File: src/rtl/gas_alarm_controller.sv
// gas_alarm_controller: persistence-filtered gas-level supervisor that
// drives ventilation fan, buzzer and gas shut-off valve through an
// IDLE/WARN/ALARM/COOL escalation machine and counts ALARM entries.
// Optional feature macro: GAS_ALARM_LATCH_EN (ALARM exit also needs ack).
module gas_alarm_controller #(
  parameter int unsigned WARN_LVL    = 3,
  parameter int unsigned ALARM_LVL   = 5,
  parameter int unsigned PERSIST     = 4,
  parameter int unsigned COOL_CYCLES = 16
) (
  input  logic       clk,
  input  logic       arst,
  input  logic [2:0] level,
  input  logic       ack,
  output logic [1:0] state,
  output logic       fan_on,
  output logic       buzzer,
  output logic       valve_close,
  output logic [7:0] alarm_cnt
);

  localparam int unsigned LVL_W   = 3;
  localparam int unsigned CNT_W   = 8;
  localparam int unsigned COOL_W  = 16;
  localparam int unsigned ACNT_W  = 8;

  localparam logic [LVL_W-1:0]  WARN_L     = LVL_W'(WARN_LVL);
  localparam logic [LVL_W-1:0]  ALARM_L    = LVL_W'(ALARM_LVL);
  localparam logic [CNT_W-1:0]  PERSIST_C  = CNT_W'(PERSIST);
  localparam logic [CNT_W-1:0]  PERSIST_M1 = CNT_W'(PERSIST - 1);
  localparam logic [COOL_W-1:0] COOL_LAST  = COOL_W'(COOL_CYCLES - 1);
  localparam logic [ACNT_W-1:0] ACNT_MAX   = '1;

  typedef enum logic [1:0] {
    ST_IDLE  = 2'd0,
    ST_WARN  = 2'd1,
    ST_ALARM = 2'd2,
    ST_COOL  = 2'd3
  } state_t;

  state_t              state_q, state_nxt;
  logic [CNT_W-1:0]    up_cnt, up_nxt, up_inc;
  logic [CNT_W-1:0]    dn_cnt, dn_nxt, dn_inc;
  logic [COOL_W-1:0]   cool_cnt, cool_nxt;
  logic                mute, mute_nxt;
  logic [ACNT_W-1:0]   alarm_cnt_nxt;
  logic                fan_nxt, buzzer_nxt, valve_nxt;
  logic [LVL_W-1:0]    up_thr;
  logic                up_smp, dn_smp, up_hit, dn_hit, exit_ok;

  // Per-sample qualification against the current state's thresholds
  assign up_thr = (state_q == ST_WARN) ? ALARM_L : WARN_L;
  assign up_smp = (level >= up_thr);
  assign dn_smp = (level < WARN_L);
  assign up_hit = up_smp && (up_cnt >= PERSIST_M1);
  assign dn_hit = dn_smp && (dn_cnt >= PERSIST_M1);
  assign up_inc = !up_smp ? '0 : ((up_cnt < PERSIST_C) ? up_cnt + CNT_W'(1) : up_cnt);
  assign dn_inc = !dn_smp ? '0 : ((dn_cnt < PERSIST_C) ? dn_cnt + CNT_W'(1) : dn_cnt);

`ifdef GAS_ALARM_LATCH_EN
  // Latching alarm: quiet gas alone is not enough, the user must acknowledge
  assign exit_ok = dn_hit && ack;
`else
  assign exit_ok = dn_hit;
`endif

  assign state = state_q;

  // Next-state, counter, mute and output-decode logic
  always_comb begin
    state_nxt     = state_q;
    up_nxt        = '0;
    dn_nxt        = '0;
    cool_nxt      = '0;
    mute_nxt      = 1'b0;
    alarm_cnt_nxt = alarm_cnt;
    fan_nxt       = 1'b0;
    buzzer_nxt    = 1'b0;
    valve_nxt     = 1'b0;

    unique case (state_q)
      ST_IDLE: begin
        if (up_hit) state_nxt = ST_WARN;
      end
      ST_WARN: begin
        if (up_hit)      state_nxt = ST_ALARM;
        else if (dn_hit) state_nxt = ST_COOL;
      end
      ST_ALARM: begin
        if (exit_ok) state_nxt = ST_COOL;
      end
      ST_COOL: begin
        if (up_hit)                     state_nxt = ST_WARN;
        else if (cool_cnt == COOL_LAST) state_nxt = ST_IDLE;
      end
      default: state_nxt = ST_IDLE;
    endcase

    // Counters restart on any transition; otherwise track the active conditions
    if (state_nxt == state_q) begin
      if (state_q != ST_ALARM) up_nxt = up_inc;
      if ((state_q == ST_WARN) || (state_q == ST_ALARM)) dn_nxt = dn_inc;
      if (state_q == ST_COOL) cool_nxt = cool_cnt + COOL_W'(1);
    end

    // Mute lives only while ALARM is held
    if (state_nxt == ST_ALARM) begin
      mute_nxt = mute || ((state_q == ST_ALARM) && ack);
    end

    if ((state_nxt == ST_ALARM) && (state_q != ST_ALARM) && (alarm_cnt != ACNT_MAX)) begin
      alarm_cnt_nxt = alarm_cnt + ACNT_W'(1);
    end

    fan_nxt    = (state_nxt != ST_IDLE);
    valve_nxt  = (state_nxt == ST_ALARM);
    buzzer_nxt = (state_nxt == ST_ALARM) && !mute_nxt;
  end

  // State, counters and registered outputs
  always_ff @(posedge clk) begin
    if (arst) begin
      state_q     <= ST_IDLE;
      up_cnt      <= '0;
      dn_cnt      <= '0;
      cool_cnt    <= '0;
      mute        <= 1'b0;
      alarm_cnt   <= '0;
      fan_on      <= 1'b0;
      buzzer      <= 1'b0;
      valve_close <= 1'b0;
    end else begin
      state_q     <= state_nxt;
      up_cnt      <= up_nxt;
      dn_cnt      <= dn_nxt;
      cool_cnt    <= cool_nxt;
      mute        <= mute_nxt;
      alarm_cnt   <= alarm_cnt_nxt;
      fan_on      <= fan_nxt;
      buzzer      <= buzzer_nxt;
      valve_close <= valve_nxt;
    end
  end

endmodule

File: config.mk
export PLATFORM = asap7
export DESIGN_NAME = gas_alarm_controller
export DESIGN_NICKNAME = d
export VERILOG_FILES = /design/src/rtl/gas_alarm_controller.sv
export SDC_FILE = /design/constraint.sdc
export NUM_CORES = 1
export LEC_CHECK = 0
export ABC_AREA = 1
export BUFFER_PORTS_ARGS = -buffer_cell BUFx2_ASAP7_75t_R
export CELL_PAD_IN_SITES_DETAIL_PLACEMENT = 0
export CELL_PAD_IN_SITES_GLOBAL_PLACEMENT = 1
export CORE_UTILIZATION = 40
export CORNER = BC
export CTS_CLUSTER_DIAMETER = 8
export DETAILED_ROUTE_END_ITERATION = 16
export PLACE_DENSITY_LB_ADDON = 0.1
export SLEW_MARGIN = 20
export SYNTH_ARGS = -nofsm -noshare
export SYNTH_HDL_FRONTEND = slang
export SYNTH_SLANG_ARGS = --single-unit
File: constraint.sdc
# times in ps, capacitances in fF
create_clock -name clk -period 380 [get_ports clk]
set_input_delay 38 -clock clk [delete_from_list [all_inputs] [get_ports clk]]
set_output_delay 38 -clock clk [all_outputs]
set_load 1 [all_outputs]
Word level (Yosys, flattened, before mapping)
Cells that the tools add are included.
- flip-flop bits (word level): 46
- bits in latches: 0
- RAM bits: 0
- memory bits (read-only): 0
- input port bits: 6
- output and inout port bits: 13
- logic and storage cells: 55
- memories kept: 0
- add/sub/neg operators: 4
- multipliers: 0
- div/mod/pow operators: 0
- order comparisons: 6
- eq/ne operators: 8
- shift-type cells: 0
- mux-type cells: 8
- bitwise logic cells: 6
- reduce and logical (&&, ||, !) cells: 14
- operator list (operator ; number):
    adder 8 x 1 -> 8 bit, second input constant ; 3
    adder 16 x 1 -> 16 bit, second input constant ; 1
    == test 16 x 4 -> 1 bit, second input constant ; 1
    greater-or-equal comparator 8 x 2 -> 1 bit, second input constant ; 2
    < comparator 8 x 3 -> 1 bit, second input constant ; 2
    2-to-1 mux 2 bit ; 5
    inequality test 8 bit, second input constant ; 1
    case mux 2 bit (4 select lines) ; 1
    OR reduction 4 bit ; 2
    == test 2 bit, second input constant ; 3
    logical AND 1 bit ; 6
    inverter 1 bit ; 6
    greater-or-equal comparator 3 bit ; 1
    < comparator 3 x 2 -> 1 bit, second input constant ; 1
    2-to-1 mux 3 bit ; 1
    OR reduction 3 bit ; 1
    == test 2 x 1 -> 1 bit, second input constant ; 1
    == test 2 bit ; 1
    logical NOT 2 bit ; 1
    logical OR 1 bit ; 2
    inequality test 2 bit, second input constant ; 1
    nonzero test 2 bit ; 1
    logical NOT 1 bit ; 1
    2-to-1 mux 1 bit ; 1

Logic depth before layout (Yosys ltp)
Gate-level depths: netlist of run 1.
- depth in word-level cells: 10
- gate-level depth with buffers: 12
- gate-level depth less buffers: 10

Worst setup path before layout of run 1
Ideal clock, no wire load.
- kind: reg-to-reg
- from: register cool_cnt[0]
- to: register cool_cnt[3]
- data arrival time: 210.5 ps
- required time: 364.6 ps
- setup slack: 154.1 ps
- cell stages (with the launch flop): 11
- path buffers: 1
- clock period less this slack: 225.9 ps
- path through: DFFHQNx1 > NOR2x1 > NAND2x1 > NOR2x1 > NAND3x1 > AOI21x1 > NOR2x2 > NAND2x2 > BUFx6f > AO21x1 > NOR2x1
- cells in the longest elaborated chain, start to end: 7
- elaborated cells on any way between the ends: 8
- those cells by class: add/sub: 1; eq/ne: 2; mux: 3; bitwise: 1; reduce/logical: 1
- RTL lines (what ; line ; source):
    start, declared ; 44 ; logic [COOL_W-1:0] cool_cnt, cool_nxt;
    start signal, assigned ; 136 ; cool_cnt <= cool_nxt;
    == test 16 x 4 -> 1 bit ; 94 ; else if (cool_cnt == COOL_LAST) state_nxt = ST_IDLE;
    2-to-1 mux 2 bit ; 94 ;
    2-to-1 mux 2 bit ; 93 ; if (up_hit) state_nxt = ST_WARN;
    case mux 2 bit (4 select lines) ; 81 ; unique case (state_q)
    == test 2 bit ; 100 ; if (state_nxt == state_q) begin
    inverter 1 bit (no source line) ; n/a ;
    OR reduction 3 bit (no source line) ; n/a ;
Parallel ways exist; a longest one is shown, timed or not.
A chain may end at the register's enable or synchronous reset.

Final worst setup path of run 1
- from: register state_q[1], in the netlist state[1]
- to: register alarm_cnt[2]
- cells in the longest elaborated chain, start to end: 9
- elaborated cells on any way between the ends: 17
- those cells by class: order compare: 1; eq/ne: 5; mux: 7; reduce/logical: 4
- RTL lines (what ; line ; source):
    start, declared ; 41 ; state_t state_q, state_nxt;
    start signal, assigned ; 133 ; state_q <= state_nxt;
    == test 2 x 1 -> 1 bit ; 52, 81 ;
    2-to-1 mux 3 bit ; 52 ; assign up_thr = (state_q == ST_WARN) ? ALARM_L : WARN_L;
    greater-or-equal comparator 3 bit ; 53 ; assign up_smp = (level >= up_thr);
    logical AND 1 bit ; 55 ; assign up_hit = up_smp && (up_cnt >= PERSIST_M1);
    2-to-1 mux 2 bit, on equally long branches ; 93, 83, 86 ;
    case mux 2 bit (4 select lines) ; 81 ;
    == test 2 bit ; 111 ; if ((state_nxt == ST_ALARM) && (state_q != ST_ALARM) && (alarm_cnt != ACNT_MAX)) begin
    logical AND 1 bit * (2 in series) ; 111 ;
    end signal, assigned ; 138 ; alarm_cnt <= alarm_cnt_nxt;
    end, declared ; 19 ; output logic [7:0] alarm_cnt
Every way passes the cells marked *; elsewhere a longest branch is shown, timed or not.

==> results.toml, run 1 <==
[global_routing]
grt_first_pass_wirelength_um = 831
grt_max_degree = 15
grt_pass1_vias = 1904
grt-ovfl-total = 0
gr-usage-all-layers_pct = 5.121

[floorplanning]
core_area_um2 = 85.76
dieHeight_um = 11.40
ioPinCount = 19
die_w_um = 11.40
start_util_pct = 41.21
die_area_um2 = 129.9
std_cell_rows = 34

[critical_path]
critPathMaxFanout = 9
critPathTopFamily = "compound AO/OA/AOI/OAI gates"
cpPeakStageDelay_ps = 69
critPathBufInv = 2
path_class = "flop to flop"
startpoint_type = "flop"
cp_cell_sequence = "INVx8, NOR2x2, OAI21x1, OAI21x1, AND2x2, INVx1, OAI21x1, NAND2x1, OAI21x1, NOR2x1"
endpoint_kind = "flop"
cp_slowest_cell = "DFFHQNx1"
cp.required_ps = 412
path_common_cell = "OAI21x1"
cp.arrival_ps = 291

[detailed_routing]
drt_first_iter_violations = 29
drtAntennaViolNets = 0
firstDrtPassIters = 2
totalWireLength_um = 498
wire_per_inst_um = 1.339
viasPerCell = 5.546
via_count = 2063
drc = 0

[layout]
layout_common_cells = "46 x DFFHQNx1, 42 x NOR2x1, 38 x INVx1"
diodes = 0
final_net_count = 309
ff_latch_area_um2 = 13.41
multiInputGateArea_um2 = 19.57
drive_gt1_share_pct = 19.74
area_growth_pct = 12.09
layout_commonest_cell = "DFFHQNx1"
utilization_pct = 46.19
nFillCells = 443

[cts]
clkLatencyLatePin_ps = 42
cts-buffers-inserted = 5
cts_buffer_depth = 2
postCtsHoldBufs = 0
post-cts-setup-buffers = 0
cts_tree = "built"
cts_resized = 0
cts_sinks = 46
cts_max_level = 2
cts_root_buffer = "BUFx2"
clk_pin_slew_ps = 32

[sta]
rsz0062_at_grt = "false"
worst_pin_slew_ps = 88.79
setup_ws_ps = 121.1
slew_viol_final = 0
skew_ps = 4.864
period_share_pct = 68.13
tns_ps = 0
holdWs_ps = 18.53
fmax_mhz = 3863
hold_viol = 0
period_minus_slack_ps = 258.9
finalSetupViolations = 0
max-slew-margin-rel_pct = 72.25

[place]
dp_hpwl_um = 391.9
pre_cts_slack_ps = 117.0
gp_congestion = 0.5040
port_buffers = 18

[job]
maxCapViolations = 0

[logic_synthesis]
yosysUniqueCellTypes = 26
syn-cell-area_um2 = 35.34
yosys_warnings = 1
seq_area_frac_synth_pct = 37.95
ys_ff_latch = 46
synthCells = 271
syn_avg_cell_area_um2 = 0.1304

[power]
powerDensity_nw_per_um2 = 11030
ir_worst_vdd_uv = 3798
p_leak_nw = 22.32

[outcome]
outcome = "complete, no violations"

[worst_hold_path]
worstHoldPathType = "input pin to flop"
## final timing paths
check | from | to | slack [ps] | cells after the start
worst max-delay path | state[1] | alarm_cnt[2] | 121 | 10
worst max register to register | state[1] | alarm_cnt[2] | 121 | 10
worst min register to register | alarm_cnt[7] | alarm_cnt[7] | 38 | 1
worst min-delay path | arst | alarm_cnt[3] | 19 | 2
## flip-flops by register name (all words and copies together), names as in the netlist
| signal | cells |
|---|---|
| state | 2 |
| up_cnt | 8 |
| cool_cnt | 16 |
| buzzer | 1 |
| fan_on | 1 |
| mute | 1 |
| alarm_cnt | 8 |
| valve_close | 1 |
| dn_cnt | 8 |
## per-stage QoR
stage / instance area (µm²) / cells / total power (W)
after global routing: 39.61 / 372 / 0.0004516
after floorplan: 35.82 / 282 / 0.0003119
after detailed placement: 38.67 / 364 / 0.0003257
final: 39.61 / 372 / 0.0004370
after global placement: 38.67 / 364 / 0.0003261
after CTS: 39.61 / 372 / 0.0004415
## worst reg2reg max path, stage delays in order, from the launching register on
cell,delay [ps]
DFFHQNx1,69
INVx8,16
NOR2x2,12
OAI21x1,19
OAI21x1,28
AND2x2,28
INVx1,9
OAI21x1,32
NAND2x1,20
OAI21x1,10
NOR2x1,9
## routing by layer
| metal | vias up | wire, µm | GRT usage [%] |
|---|---|---|---|
| M1 | 903 | - | - |
| M2 | 1099 | 239 | 12.43 |
| M3 | 50 | 220 | 9.268 |
| M4 | 11 | 27 | 1.948 |
| M5 | 0 | 9 | 1.424 |
| M6 | 0 | 0 | 0 |
| M7 | - | 0 | 0 |
## cells by family after synthesis
logic type,synth area share [%]
DFF,37.95
AOI/OAI and AO/OA,14.77
xor gates and xnor gates,4.538
buffers and inverters,6.559
and+or+nand+nor,36.06
other,0.1238
## layout make-up
class                      instances  share of cell area (%)
multi-input combinational        180                   49.39
sequential                        46                   33.86
tap                               68                   5.006
inverter                          40                   4.711
timing repair buffer              18                   3.312
clock buffer                       7                   2.208
tie                               12                   1.325
clock inverter                     1                  0.1840
## synthesized netlist by cell type, drive strengths merged
library cell / count / share of area [%]
INV: 40 / 5.3
AND5: 1 / 0.33
XNOR2: 1 / 0.45
NAND3: 13 / 5.9
AND4: 4 / 1.2
XOR2: 9 / 4.1
AOI211: 2 / 0.99
BUF: 4 / 1.3
NAND2: 34 / 8.7
AND2: 12 / 3.0
DFFHQN: 46 / 38
NOR3: 7 / 3.2
OA21: 2 / 0.58
OR2: 2 / 0.50
NOR2: 46 / 12
AO21: 8 / 2.0
OAI21: 17 / 5.6
TIELO: 1 / 0.12
AOI21: 17 / 5.6
AND3: 5 / 1.2
## report_power, final
| group | leakage, nW | internal [W] | switching [W] |
|---|---|---|---|
| sequential | 7.39 | 0.000193 | 0.00000948 |
| combinational | 14.2 | 0.0000352 | 0.0000801 |
| clock | 0.766 | 0.0000579 | 0.0000617 |
| total | 22.3 | 0.000286 | 0.000151 |
(Power assumes the default switching activity.)
==> run 2: changes to the inputs <==
==> constraint.sdc (replaced) <==
# times in ps, capacitances in fF
create_clock -name clk -period 260 [get_ports clk]
set_input_delay 26 -clock clk [delete_from_list [all_inputs] [get_ports clk]]
set_output_delay 26 -clock clk [all_outputs]
set_load 1 [all_outputs]
==> run 2 against run 1 <==
Against the previous run: core utilization grew 0.41 points; critical path depth did not move; clock power up 47%; hold slack lost 13 ps; sequential power rose by 45%; final area up 0.88%.
==> results.toml, run 2 (synthesized netlist as in run 1, its figures left out) <==
[outcome]
outcome = "complete, no violations"

[detailed_routing]
firstDrtPassIters = 2
via_count = 2036
wl_m2_um = 253
wl_m3_um = 218
wire_per_inst_um = 1.351
drt_first_iter_violations = 32
drc = 0
viasPerCell = 5.415
totalWireLength_um = 508
drtAntennaViolNets = 0
route.m4.wl_um = 26

[worst_hold_path]
worstHoldPathType = "input pin to flop"

[sta]
max-slew-margin-rel_pct = 76.47
period_minus_slack_ps = 247.0
slew_viol_final = 0
finalSetupViolations = 0
worst_pin_slew_ps = 75.29
rsz0062_at_grt = "false"
holdWs_ps = 5.546
fmax_mhz = 4049
skew_ps = 3.806
period_share_pct = 95.00
hold_viol = 0
tns_ps = 0

[critical_path]
critPathMaxFanout = 8
r2r_slack_ps = 13
cpPeakStageDelay_ps = 57
cp.required_ps = 289
endpoint_kind = "flop"
path_class = "flop to flop"
cp.arrival_ps = 276
startpoint_type = "flop"
cp_cell_sequence = "INVx8, NOR2x2, OAI21x1, OAI21x1, INVx1, OAI21x1, AOI21x1, BUFx3, OAI21x1, AOI21x1"
path_common_cell = "OAI21x1"
cp_slowest_cell = "DFFHQNx1"

[cts]
cts-buffers-inserted = 5
cts_buffer_depth = 2
cts_sinks = 46
post-cts-setup-buffers = 0
cts_resized = 0
postCtsHoldBufs = 0
cts_max_level = 2
cts_root_buffer = "BUFx2"
clkLatencyLatePin_ps = 41
cts_tree = "built"
clk_pin_slew_ps = 31

[global_routing]
grt_first_pass_wirelength_um = 851
grt_pass1_vias = 1889
grt_max_degree = 15
grt-ovfl-total = 0
gr-usage-all-layers_pct = 5.235

[layout]
regMostFlops = "cool_cnt"
final_net_count = 313
utilization_pct = 46.60
layout_commonest_cell = "DFFHQNx1"
stdcell_area_um2 = 39.96
nFillCells = 477
area_growth_pct = 13.08
drive_gt1_share_pct = 20.78
diodes = 0
largest_register_ffs = 16
layout_common_cells = "46 x DFFHQNx1, 42 x NOR2x1, 38 x INVx1"

[power]
p_total_w = 0.0006491
p_leak_nw = 22.65
powerDensity_nw_per_um2 = 16240
ir_worst_vdd_uv = 4420

[place]
dp_hpwl_um = 405.5
dpl_cell_area_um2 = 39.02
gp_congestion = 0.5108
port_buffers = 18

[floorplanning]
ioPinCount = 19
die_area_um2 = 129.9
start_util_pct = 41.21
die_w_um = 11.40
dieHeight_um = 11.40
core_area_um2 = 85.76
std_cell_rows = 34

[job]
maxCapViolations = 0
## run 2: final cells by class
type / instances / area (µm²) / share of cell area (%)
Clock buffer: 7 / 0.8748 / 2.189
Inverter: 40 / 1.866 / 4.670
Multi-Input combinational cell: 180 / 19.57 / 48.96
Sequential cell: 46 / 13.41 / 33.56
Tap cell: 68 / 1.983 / 4.962
Timing Repair Buffer: 22 / 1.662 / 4.159
Tie cell: 12 / 0.5249 / 1.313
Clock inverter: 1 / 0.07290 / 0.1824
## run 2: worst paths after layout
| path | from | to | cells after the start |
|---|---|---|---|
| setup / recovery | state[1] | alarm_cnt[3] | 10 |
| hold / removal | arst | alarm_cnt[1] | 2 |
| setup reg to reg | state[1] | alarm_cnt[3] | 10 |
| hold reg to reg | alarm_cnt[7] | alarm_cnt[7] | 1 |
## run 2: per-stage QoR
stage	worst slack (ps)	std cells
after floorplan	34.11	282
after global placement	18.80	368
after detailed placement	15.62	368
after CTS	12.62	376
after global routing	3.080	376
final	13.00	376
## run 2: power by group
group	leakage [nW]	total (W)	switching [W]	internal, W
sequential	7.39	0.000293	0.0000120	0.000281
combinational	14.5	0.000180	0.000121	0.0000590
clock	0.766	0.000176	0.0000911	0.0000847
## run 2: critical path, delay by kind of cell, from the launching register on
family / cells / cell delay [ps]
compound gates: 6 / 106
buf+inv: 3 / 57
flops: 1 / 57
simple gates: 1 / 10
## run 2: per-layer routing
metal	GRT usage, %	vias up	share of wire [%]
M7	0	-	0
M6	0	0	0
M5	1.325	0	1.8
M4	2.140	10	5.1
M3	9.195	32	43
M2	13.04	1083	50
M1	-	911	-
==> run 3: changes to the inputs <==
==> constraint.sdc (replaced) <==
# times in ps, capacitances in fF
create_clock -name clk -period 280 [get_ports clk]
set_input_delay 42 -clock clk [delete_from_list [all_inputs] [get_ports clk]]
set_output_delay 42 -clock clk [all_outputs]
set_load 1 [all_outputs]
==> run 3 against run 2 <==
Against the previous run: final area is 0.26% higher; flip-flop and latch count stayed put; sequential share of layout area shrank 0.085 points; largest power group unchanged.
==> results.toml, run 3 (synthesized netlist as in run 1, its figures left out) <==
[outcome]
outcome = "complete, no violations"

[power]
powerDensity_nw_per_um2 = 15570
ir_worst_vdd_uv = 4388
p_leak_nw = 22.84

[sta]
finalSetupViolations = 0
setup_ws_ps = 35.79
period_minus_slack_ps = 244.2
slew_viol_final = 0
skew_ps = 5.251
max-slew-margin-rel_pct = 72.09
rsz0062_at_grt = "false"
worst_pin_slew_ps = 89.31
period_share_pct = 87.22
hold_viol = 0
fmax_mhz = 4095
tns_ps = 0
holdWs_ps = 19.34

[critical_path]
path_common_cell = "OAI21x1"
critPathMaxFanout = 9
endpoint_kind = "flop"
cp_cell_sequence = "INVx8, NOR2x2, OAI21x1, OAI21x1, AND2x2, INVx1, OAI21x1, NAND2x1, OAI21x1, NOR2x1"
crit_start = "state[1]"
cp.arrival_ps = 279
critPathTopFamily = "compound AO/OA/AOI/OAI gates"
r2r_slack_ps = 36
cpPeakStageDelay_ps = 57
path_depth = 10
r2r_cells = 10
r2r-start = "state[1]"
cp_slowest_cell = "DFFHQNx1"
startpoint_type = "flop"
critPathBufInv = 2
cp.required_ps = 315
path_class = "flop to flop"

[detailed_routing]
totalWireLength_um = 524
viasPerCell = 5.483
route.m4.wl_um = 32
wl_m3_um = 238
drc = 0
drtAntennaViolNets = 0
firstDrtPassIters = 2
via_count = 2056
wire_per_inst_um = 1.397
wl_m2_um = 243
drt_first_iter_violations = 14

[global_routing]
grt_pass1_vias = 2004
grt_max_degree = 16
grt_first_pass_wirelength_um = 887
gr-usage-all-layers_pct = 5.515
grt-ovfl-total = 0

[cts]
postCtsHoldBufs = 0
post-cts-setup-buffers = 0
clkLatencyLatePin_ps = 44
cts_max_level = 2
cts_sinks = 46
cts-buffers-inserted = 5
cts_root_buffer = "BUFx2"
cts_tree = "built"
cts_resized = 0
cts_buffer_depth = 2
clk_pin_slew_ps = 36

[layout]
ff_latch_area_um2 = 13.41
multiInputGateArea_um2 = 19.57
layout_common_cells = "46 x DFFHQNx1, 42 x NOR2x1, 38 x INVx1"
regMostFlops = "cool_cnt"
diodes = 0
largest_register_ffs = 16
layout_commonest_cell = "DFFHQNx1"
nFillCells = 467
area_growth_pct = 13.37
drive_gt1_share_pct = 20.52
final_net_count = 312

[job]
maxCapViolations = 0

[place]
dp_hpwl_um = 405.8
port_buffers = 18
pre_cts_slack_ps = 33.27
gp_congestion = 0.5010

[floorplanning]
die_w_um = 11.40
ioPinCount = 19
die_area_um2 = 129.9
core_area_um2 = 85.76
start_util_pct = 41.21
dieHeight_um = 11.40
std_cell_rows = 34

[worst_hold_path]
worstHoldPathType = "input pin to flop"
hold_depth = 2
worstHoldStart = "arst"
[run 3: stage by stage]
step,instances,util (%),area (µm²),total power (W)
floorplan,282,-,35.82,0.0004233
global placement,367,45.39,38.93,0.0004454
global route,375,46.72,40.07,0.0006422
detailed placement,367,45.39,38.93,0.0004453
CTS,375,46.72,40.07,0.0006294
finish,375,46.72,40.07,0.0006239
[run 3: layer usage]
metal	track usage (%)	part of all wire, %
M5	1.656	1.9
M4	2.044	6.1
M2	13.09	46
M7	0	0
M6	0	0
M3	10.20	45
[run 3: cell type report]
| type | instances | share of cell area (%) |
|---|---|---|
| clock buffer | 7 | 2.584 |
| clock inverter | 1 | 0.2547 |
| inverter | 40 | 4.658 |
| multi-input combinational | 180 | 48.84 |
| sequential | 46 | 33.48 |
| tap | 68 | 4.949 |
| tie | 12 | 1.310 |
| timing repair buffer | 21 | 3.930 |
[run 3: worst paths after layout]
check	end
hold / removal	alarm_cnt[1]
setup reg to reg	alarm_cnt[2]
setup / recovery	alarm_cnt[2]
hold reg to reg	alarm_cnt[7]
[run 3: power by group]
group          internal [W]  switching, W
logic             0.0000493      0.000112
registers          0.000261     0.0000109
clock network      0.000100     0.0000905
[run 3: worst reg2reg max path: cells and delay by family, from the launching register on]
family          cells  stage delay, ps
compound gates      4              89
simple gates        4              69
flops               1              57
buf+inv             2              22
